===== config.mk =====
export PLATFORM = ihp-sg13g2
export DESIGN_NAME = instr_fetch_unit
export DESIGN_NICKNAME = d
export VERILOG_FILES = /design/src/rtl/riscv_pkg.sv /design/src/rtl/fetch_wait_timer.sv /design/src/rtl/instr_fetch_unit.sv
export SDC_FILE = /design/constraint.sdc
export NUM_CORES = 1
export LEC_CHECK = 0
export BUFFER_PORTS_ARGS = -buffer_cell sg13g2_buf_2
export CORE_UTILIZATION = 30
export DETAILED_ROUTE_END_ITERATION = 8
export MAX_ROUTING_LAYER = Metal4
export PLACE_DENSITY = 0.49
export SETUP_SLACK_MARGIN = 0.5
export SYNTH_ARGS = -nofsm -noshare
export SYNTH_HDL_FRONTEND = slang
export SYNTH_SLANG_ARGS = --single-unit

===== constraint.sdc =====
create_clock -name CLK -period 2 [get_ports CLK]
set_input_delay 0.2 -clock CLK [delete_from_list [all_inputs] [get_ports CLK]]
set_output_delay 0.2 -clock CLK [all_outputs]
set_load 0.03 [all_outputs]

===== src/rtl/riscv_pkg.sv =====
// rtl/riscv_pkg.sv - shared fetch-stage types and constants
package riscv_pkg;

   localparam int          XLEN_DEFAULT = 64;
   localparam logic [31:0] NOP_INSTR    = 32'h0000_0013;

   typedef enum logic [1:0] {
      IDLE  = 2'd0,
      REQ   = 2'd1,
      VALID = 2'd2
   } fetch_state_t;

   typedef enum logic [6:0] {
      OPCODE_LOAD   = 7'h03,
      OPCODE_OP_IMM = 7'h13,
      OPCODE_AUIPC  = 7'h17,
      OPCODE_STORE  = 7'h23,
      OPCODE_OP     = 7'h33,
      OPCODE_LUI    = 7'h37,
      OPCODE_BRANCH = 7'h63,
      OPCODE_JALR   = 7'h67,
      OPCODE_JAL    = 7'h6F
   } opcode_t;

endpackage


===== src/rtl/fetch_wait_timer.sv =====
// rtl/fetch_wait_timer.sv - wait-state counter bounding instruction-memory latency
module fetch_wait_timer #(
   parameter int MAX_WAIT = 15
) (
   input  logic i_clk,
   input  logic i_rst_n,
   input  logic i_clr,
   input  logic i_en,
   output logic o_expired
);

   localparam int CW = $clog2(MAX_WAIT + 1);

   logic [CW-1:0] r_count;

   // Expired means this enabled cycle is the last one allowed without an ack
   assign o_expired = i_en && (r_count == CW'(MAX_WAIT - 1));

   // Count enabled cycles; clear has priority so a finished wait restarts at zero
   always_ff @(posedge i_clk or negedge i_rst_n) begin
      if (!i_rst_n) begin
         r_count <= '0;
      end else if (i_clr) begin
         r_count <= '0;
      end else if (i_en) begin
         r_count <= r_count + CW'(1);
      end
   end

endmodule


===== src/rtl/instr_fetch_unit.sv =====
// rtl/instr_fetch_unit.sv - fetch stage owning PC and IR with req/ack memory handshake
module instr_fetch_unit
   import riscv_pkg::*;
#(
   parameter int              XLEN     = XLEN_DEFAULT,
   parameter logic [XLEN-1:0] RESET_PC = '0,
   parameter int              MAX_WAIT = 15
) (
   input  logic            CLK,
   input  logic            RST_N,
   input  logic            fetch_req,
   input  logic            branch_taken,
   input  logic [XLEN-1:0] branch_target,
   output logic            mem_rd_req,
   output logic [XLEN-1:0] mem_addr,
   input  logic            mem_rd_ack,
   input  logic [31:0]     mem_rdata,
   output logic [31:0]     INSTRUCAO,
   output logic [6:0]      op_code,
   output logic [XLEN-1:0] pc_out,
   output logic            instr_valid,
   output logic            fetch_busy,
   output logic            misalign_fault,
   output logic            fetch_timeout
);

   fetch_state_t    r_state;
   logic            r_req;
   logic            r_valid;
   logic            r_timeout;
   logic            r_misalign;
   logic [XLEN-1:0] r_pc;
   logic [XLEN-1:0] r_pc_out;
   logic [31:0]     r_ir;
   logic [XLEN-1:0] r_pend;
   logic            r_pend_vld;

   logic            w_in_req;
   logic            w_ack;
   logic            w_br_ok;
   logic            w_br_bad;
   logic            w_tmr_en;
   logic            w_tmr_clr;
   logic            w_expired;
   logic [XLEN-1:0] w_pc_plus4;

   assign w_in_req   = (r_state == REQ);
   assign w_ack      = w_in_req && mem_rd_ack;
   assign w_br_ok    = branch_taken && (branch_target[1:0] == 2'b00);
   assign w_br_bad   = branch_taken && (branch_target[1:0] != 2'b00);
   assign w_pc_plus4 = r_pc + XLEN'(4);

   // The timer only runs through REQ cycles that see no ack
   assign w_tmr_en  = w_in_req && !mem_rd_ack;
   assign w_tmr_clr = !w_in_req || mem_rd_ack || w_expired;

   fetch_wait_timer #(
      .MAX_WAIT (MAX_WAIT)
   ) u_wait_timer (
      .i_clk     (CLK),
      .i_rst_n   (RST_N),
      .i_clr     (w_tmr_clr),
      .i_en      (w_tmr_en),
      .o_expired (w_expired)
   );

   // Fetch FSM with registered request/valid/timeout flags
   always_ff @(posedge CLK or negedge RST_N) begin
      if (!RST_N) begin
         r_state   <= IDLE;
         r_req     <= 1'b0;
         r_valid   <= 1'b0;
         r_timeout <= 1'b0;
      end else begin
         r_timeout <= 1'b0;
         case (r_state)
            IDLE: begin
               if (fetch_req) begin
                  r_state <= REQ;
                  r_req   <= 1'b1;
               end
            end
            REQ: begin
               if (mem_rd_ack) begin
                  r_state <= VALID;
                  r_req   <= 1'b0;
                  r_valid <= 1'b1;
               end else if (w_expired) begin
                  r_state   <= IDLE;
                  r_req     <= 1'b0;
                  r_timeout <= 1'b1;
               end
            end
            VALID: begin
               if (fetch_req) begin
                  r_state <= REQ;
                  r_req   <= 1'b1;
                  r_valid <= 1'b0;
               end
            end
            default: begin
               r_state <= IDLE;
               r_req   <= 1'b0;
               r_valid <= 1'b0;
            end
         endcase
      end
   end

   // PC, IR and pending redirect; a redirect seen during REQ is held until the fetch lands
   always_ff @(posedge CLK or negedge RST_N) begin
      if (!RST_N) begin
         r_pc       <= RESET_PC;
         r_pc_out   <= RESET_PC;
         r_ir       <= NOP_INSTR;
         r_pend     <= '0;
         r_pend_vld <= 1'b0;
      end else if (w_ack) begin
         r_ir       <= mem_rdata;
         r_pc_out   <= r_pc;
         r_pend_vld <= 1'b0;
         if (w_br_ok) begin
            r_pc <= branch_target;
         end else if (r_pend_vld) begin
            r_pc <= r_pend;
         end else begin
            r_pc <= w_pc_plus4;
         end
      end else if (w_in_req) begin
         if (w_br_ok) begin
            r_pend     <= branch_target;
            r_pend_vld <= 1'b1;
         end
      end else if (w_br_ok) begin
         r_pc       <= branch_target;
         r_pend_vld <= 1'b0;
      end
   end

   // Sticky flag for redirects to a non-word-aligned target
   always_ff @(posedge CLK or negedge RST_N) begin
      if (!RST_N) begin
         r_misalign <= 1'b0;
      end else if (w_br_bad) begin
         r_misalign <= 1'b1;
      end
   end

   assign mem_rd_req     = r_req;
   assign fetch_busy     = r_req;
   assign mem_addr       = r_pc;
   assign INSTRUCAO      = r_ir;
   assign op_code        = r_ir[6:0];
   assign pc_out         = r_pc_out;
   assign instr_valid    = r_valid;
   assign misalign_fault = r_misalign;
   assign fetch_timeout  = r_timeout;

endmodule


==> results of run 1 <==
state kept, by name, indices dropped and copies added, names as in the netlist:
| name | flops |
|---|---|
| INSTRUCAO | 32 |
| fetch_timeout | 1 |
| instr_valid | 1 |
| mem_addr | 64 |
| misalign_fault | 1 |
| pc_out | 64 |
| r_pend | 64 |
| r_pend_vld | 1 |
| r_state | 2 |
| u_wait_timer.r_count | 4 |
area by class of cell:
cell class / count / area, sq um
clock buffer: 42 / 1710
fill: 4042 / 39800
inverter: 34 / 187
multi-input combinational: 616 / 7590
sequential: 234 / 11500
timing repair buffer: 483 / 4300
final timing paths:
| kind | end |
|---|---|
| hold reg to reg | r_pend[0] |
| min in group asynchronous | pc_out[51] |
| setup / recovery | mem_addr[61] |
| setup reg to reg | mem_addr[61] |
| max in group asynchronous | mem_addr[12] |
| hold / removal | INSTRUCAO[0] |
logic make-up after synthesis:
group                     after synthesis  synth area share
AOI/OAI and AO/OA                     195             0.107
xor gates and xnor gates               44            0.0321
buffers and inverters                 127            0.0486
DFF                                   234             0.576
muxes                                 138             0.126
and+or+nand+nor                       239             0.109
layer usage:
| layer | up-vias | wire length [um] | track usage |
|---|---|---|---|
| Metal2 | 4041 | 25000 | 0.169 |
| Metal1 | 4538 | - | - |
| Metal4 | 0 | 602 | 0.000750 |
| Metal3 | 90 | 25200 | 0.136 |
| Metal5 | - | 0 | - |
cell usage in the layout, fill, tap and decap left out, types with 5 or more instances in the layout:
master and count:
a21o_1 15, nand4_1 30, dfrbpq_1 218, nand3_1 27, nand2b_1 11, buf_8 17, o21ai_1 93, inv_1 33
nor2_1 26, and4_1 6, buf_4 15, buf_1 155, a22oi_1 14, xnor2_1 22, a21oi_1 18, or2_1 6
buf_2 305, buf_16 33, dfrbpq_2 16, and2_1 41, nand2_1 55, xor2_1 22, mux2_1 137, nor3_2 7
and3_1 5, a221oi_1 53
power breakdown:
| group | switching (uW) | internal, uW |
|---|---|---|
| Sequential | 977 | 8970 |
| Clock | 1440 | 2720 |
| Combinational | 2870 | 2050 |
| Total | 5280 | 13700 |
through the flow:
step | power [uW] | setup slack, ps | instance area, sq um
after floorplan | 12800 | 502 | 19900
after global placement | 14800 | 172 | 22700
after detailed placement | 14800 | 144 | 22700
after CTS | 19100 | 481 | 24800
after global routing | 19900 | 373 | 25300
final | 19000 | 461 | 25300
repair_timing:
action / CTS / global route
pin swaps: 15 / 26
endpoints found under the setup margin: 71 / 81
setup buffers: 27 / 42
resized for setup: 33 / 40
==> results.md, run 1 <==
- DRT antenna net count: 0
- RSZ-0062 raised after global routing: yes
- Post-Syn Instances: between 900 and 1000
- Hold_sp: mem_rdata[0]
- Share of layout cells above drive strength 1: 0.295
- Area grow syn2layout: 27.1%
- CP Launch Type: register
- Total number of vias: 8669
- Routed WL: around 51000 um
- Synth area leader: dfrbpq_1
- Max Slew Vio Count: 0
- Clk sinks: 234
- DRC errors left: 0
- Synthesized flop and latch total: 234
- IO Count: 273
- Die area: 85500 sq um
- Post-synthesis sequential area ratio: 0.576
- Clock-pin slew on the worst setup and hold paths: 30 ps
- Crit path max-delay family: simple AND/OR/NAND/NOR gates
- Port Buf Inserts: 272
- Hold Slack: 51.7 ps
- Final period util: 0.770
- WP buf/inv: 3
- Worst Path Arrival: 1720 ps
- Yosys cell types: 31
- Critical path origin: mem_addr[15]
- Average size of a mapped cell: 20.4 sq um
- Worst slew margin: 0.868
- CTS Buffer Depth: 3
- Crit end category: register
- Status: completed
- Tot GR Track Use: 0.105
- H-tree levels: 3
- Reg2reg path depth: 9
- Post-DP HPWL: 39700 um
- Most common cell in the netlist: dfrbpq_1
- Slowest Stage Delay on Critical Path: 290 ps
- 1st-pass router iterations: 4
- Setup_tns: 0 ps
- CP cell instances: nand4_1 > buf_4 > nor3_2 > and4_2 > buf_2 > nand4_1 > buf_1 > nand3_1 > and4_1
- Placement Rows: 67
- Largest net degree at the start of global routing: 9
- Clock latency on the worst-skew pair: around 300 ps
- Slew @ Worst Pin: 331 ps
- Vias in the first global route: about 9500
- Die X: 292 um
- Max-fanout violation count: 0
- Total Nets Final: 1509
- First-pass GRT wire length: 73700 um
- Worst R2R Start: mem_addr[15]
- Placer Congestion: 0.674
- Top_reg_cell synth: dfrbpq_1
- Max rail drop VDD: 8.10 mV
- Crit Path Category: reg2reg
- Die height: 292 um
- Drt via density: 6.15
- Crit path depth: 9
- Initial DRC count: about 420
- ANT cells: 0
- Max Cap Viol: 0
- Initial Util: 0.306
- Top post-synthesis cells by count: 234 x dfrbpq_1, 137 x mux2_1, 93 x o21ai_1
- Crit-path max FO: 5
- Pwr dens: approximately 750 nW/um^2
- Top-area cell type share of the netlist area: 0.576
- CTS root buffer: buf_8
- Net Count, Synth: 1078
- R2R setup slack: approximately 460 ps
- DR WL/cell: 36.1 um
- Well Taps: 0
- Initial antenna violation count: 0
- GR Overflow Total: 0
- Worst hold path class: in2reg
- Post-cts hold buffer count: 0
- CTS Buf Count: 39
- Final setup vio count: 0
- Worst hold path depth: 2
- Shortest period the worst path allows: 1540 ps
- Post-Route Skew: ~12 ps
- CTS tree: built
- CP Data Required Time: 2180 ps
- Finished Layout Cells: 1409
- Critical path's slowest cell: and4_2
- Fmax: 650 MHz
- Most area-consuming cells after synthesis: dfrbpq_1 58%, mux2_1 12%, o21ai_1 4.2%
- Core area: between 60000 and 70000 sq um
- Yosys warnings: 1
- Most used cell, CP: nand4_1
- Core Util, Final: 0.389
- Leakage power: 2.65 uW
- Synth Cell Area: 19900 sq um
- Final number of hold-violating endpoints: 0
- Placed instance count: 1298
(Power assumes the default switching activity.)
==> run 2, diff against run 1 <==
--- a/config.mk
+++ b/config.mk
@@ -5,6 +5,7 @@
 export SDC_FILE = /design/constraint.sdc
 export NUM_CORES = 1
 export LEC_CHECK = 0
+export ABC_AREA = 1
 export BUFFER_PORTS_ARGS = -buffer_cell sg13g2_buf_2
 export CORE_UTILIZATION = 30
 export DETAILED_ROUTE_END_ITERATION = 8
==> constraint.sdc (replaced) <==
create_clock -name CLK -period 1.5 [get_ports CLK]
set_input_delay 0.15 -clock CLK [delete_from_list [all_inputs] [get_ports CLK]]
set_output_delay 0.15 -clock CLK [all_outputs]
set_load 0.03 [all_outputs]
==> run 2 against run 1 <==
Effect of this change:
- the run now ends with setup timing unresolved
- critical path depth rose by 9
- synthesized area increased by 2.2%
- cell count increased by 35%
- critical endpoint is now mem_addr[57]
- sequential power up 35%
- non-clock buffer count up 201
- utilization is 8.4 points higher
- routed wire length is 8.0% higher
- sequential cell count unchanged
==> results.md, run 2 <==
- CTS Buffer Depth: 3 (unchanged)
- Post-Route Skew: 13.0 ps (+0.913 ps)
- Most common cell after layout, fill and taps aside: buf_2
- Failing checks: setup timing
- Routed length on Metal4: 649 um (+7.8%)
- Worst hold path depth: 3 (+1)
- Top post-synthesis cells by count: 234 x dfrbpq_1, 201 x nand2_1, 196 x o21ai_1
- GR Overflow Total: 0 (unchanged)
- Status: finished with violations
- Max rail drop VDD: 18.2 mV (+120%)
- Worst slack, placed: -991 ps (-1140 ps)
- CP Data Required Time: 1660 ps (-520 ps)
- Core Util, Final: 0.473 (+0.0841)
- Setup ws final: -915 ps (-1380 ps)
- Share of layout cells above drive strength 1: 0.346 (+0.0511)
- Area grow syn2layout: 55.3%
- Tot GR Track Use: 0.109 (+0.00411)
- Most used cell, CP: nor3_2
- Top_reg_cell synth: dfrbpq_1
- Post-DP HPWL: 41700 um (+5.0%)
- Initial antenna violation count: 0 (unchanged)
- Routed Metal3 length: 24600 um (-2.5%)
- Final number of hold-violating endpoints: 0 (unchanged)
- Yosys warnings: 1 (unchanged)
- Synthesized flop and latch total: 234 (unchanged)
- Worst R2R Start: mem_addr[2]
- IO Count: 273 (unchanged)
- Synth area leader: dfrbpq_1
- ANT cells: 0 (unchanged)
- DRT antenna net count: 0 (unchanged)
- Die X: 295 um (+0.96%)
- Leakage power: 2.49 uW (-6.0%)
- Largest net degree at the start of global routing: 9 (unchanged)
- Clock latency on the worst-skew pair: 300 ps (about the same)
- Initial DRC count: 407 (-1.9%)
- Setup_tns: -32500 ps (-32500 ps)
- Most area-consuming cells after synthesis: dfrbpq_1 56%, o21ai_1 8.7%, nand2_1 7.2%
- Max-fanout violation count: 0 (unchanged)
- RSZ-0062 raised after global routing: yes
- CP Launch Type: register
- Total Nets Final: 2004 (+33%)
- CTS root buffer: buf_8
- DRC errors left: 0 (unchanged)
- Worst slew margin: 0.858 (-0.0102)
- Commonest non-fill, non-tap cells in the layout: 319 x buf_2, 229 x dfrbpq_1, 210 x buf_1
- Well Taps: 0 (unchanged)
- Reg2reg path depth: 18 (+9)
- Crit-path max FO: 5 (unchanged)
- Post-synthesis sequential area ratio: 0.564 (-0.0123)
- Most common cell in the netlist: dfrbpq_1
- Slew @ Worst Pin: 357 ps (+25.5 ps)
- Slowest Stage Delay on Critical Path: 180 ps (-110 ps)
- Post-Syn Instances: 1263 (+29%)
- Max Slew Vio Count: 0 (unchanged)
- WL Metal2: 29600 um (+19%)
- Vias in the first global route: 11161 (+17%)
- 1st-pass router iterations: 4 (unchanged)
- Core area: 66700 sq um (+2.6%)
- CP cell instances: nand3_1 > nor3_2 > nand4_1 > nor3_2 > nand4_1 > buf_2 > nor3_2 > nand4_1 > buf_2 > nor3_2 > nand3_1 > nor2_2 > nand2b_2 > nor2_2 > nand3_1 > nand2_1 > o21ai_1 > a21oi_1
- Critical path origin: mem_addr[2]
- Top-area cell type share of the netlist area: 0.564 (-0.0123)
- Die height: 295 um (+0.96%)
- Final period util: 1.61 (+0.840)
- Drt via density: 5.57 (-9.5%)
- Shortest period the worst path allows: 2410 ps (+875 ps)
- Port Buf Inserts: 272 (unchanged)
- Die area: 87200 sq um (+1.9%)
- Clk sinks: 234 (unchanged)
- Pwr dens: 999 nW/um^2 (+33%)
- DR WL/cell: 28.8 um (-20%)
- Routed WL: 54900 um (+8.0%)
- H-tree levels: 3 (unchanged)
- Placement Rows: 68 (+1.5%)
- Synth Cell Area: 20300 sq um (+2.2%)
- First-pass GRT wire length: 80900 um (+9.7%)
- Worst Path Arrival: 2570 ps (+850 ps)
- Total number of vias: 10597 (+22%)
- Initial Util: 0.305 (-0.00132)
- Average size of a mapped cell: 16.1 sq um (-21%)
- Net Count, Synth: 1364 (+27%)
- Clock-pin slew on the worst setup and hold paths: 30 ps (about the same)
- Max Cap Viol: 0 (unchanged)
- Fmax: 414 MHz (-36%)
- Worst hold path class: in2reg
- Crit Path Category: reg2reg
- Hold_sp: branch_target[24]
- Critical path's slowest cell: dfrbpq_2
- Placer Congestion: 0.653 (-3.0%)
- Final setup vio count: 49 (+49)
- Crit end category: register
- Yosys cell types: 29 (-6.5%)
- CTS Buf Count: 39 (unchanged)
- CTS tree: built
-- run 2: changes by cell type in the layout (fill, tap and decap cells not counted), moves of 53 or more --
cell      before  now
inv_1         33  141
o21ai_1       93  196
nand2_2        1   76
a21oi_1       18  122
a221oi_1      53    0
buf_16        33  120
mux2_1       137   33
nand2_1       55  128
buf_1        155  210
-- run 2: cell type report --
class	count	area (sq um)
flip-flops and latches	234	11500
fillers	3883	35200
multi-input cells	784	7720
clock buffers	42	1710
inverters	160	943
repair buffers	684	9710
-- run 2: final timing paths --
check	end	slack, ps
setup / recovery	mem_addr[57]	-910
hold / removal	r_pend[24]	40
setup reg to reg	mem_addr[57]	-910
hold reg to reg	r_pend[0]	270
max in group asynchronous	mem_addr[23]	840
min in group asynchronous	pc_out[21]	150
-- run 2: timing repair --
item | CTS | global route
resized for setup | 300 | 155
hold buffers | 11 | 11
setup buffers | 62 | 35
endpoints found under the hold margin | 11 | 11
setup endpoints to repair | 215 | 230
pin swaps | 24 | 35
-- run 2: stage by stage --
step / hold WS, ps / cells / instance area (sq um) / total power [uW]
3_3_place_gp: 268 / 1743 / 24600 / 23300
3_5_place_dp: 267 / 1743 / 24600 / 23300
4_1_cts: 0.919 / 1858 / 29700 / 30700
6_report: 36.1 / 1904 / 31600 / 31500
2_1_floorplan: 231 / 1263 / 20600 / 19400
5_1_grt: 0.457 / 1904 / 31600 / 33100
-- run 2: worst max-delay path: cells and delay by family, from the launching register on --
kind,cells,cell delay [ps]
AND/OR/NAND/NOR,14,1720
AO/OA/AOI/OAI,2,140
buffers and inverters,2,240
flip-flops,1,180
-- run 2: per-layer routing --
layer	share of wire	up-vias	global-route usage
Metal5	0	-	-
Metal4	0.012	0	0
Metal3	0.45	101	0.130
Metal2	0.54	4791	0.191
Metal1	-	5705	-
-- run 2: kinds of logic (layout without fill, tap and decap cells) --
| logic type | after synthesis | count (layout) | synth area share |
|---|---|---|---|
| xor gates and xnor gates | 8 | 8 | 0.00571 |
| buffers and inverters | 245 | 886 | 0.0820 |
| and+or+nand+nor | 347 | 347 | 0.136 |
| DFF | 234 | 234 | 0.564 |
| AOI/OAI and AO/OA | 396 | 396 | 0.183 |
| muxes | 33 | 33 | 0.0295 |
-- run 2: where the power goes --
group          internal (uW)  switching (uW)
Sequential             12400             964
Clock                   3630            1950
Combinational           5710            6820
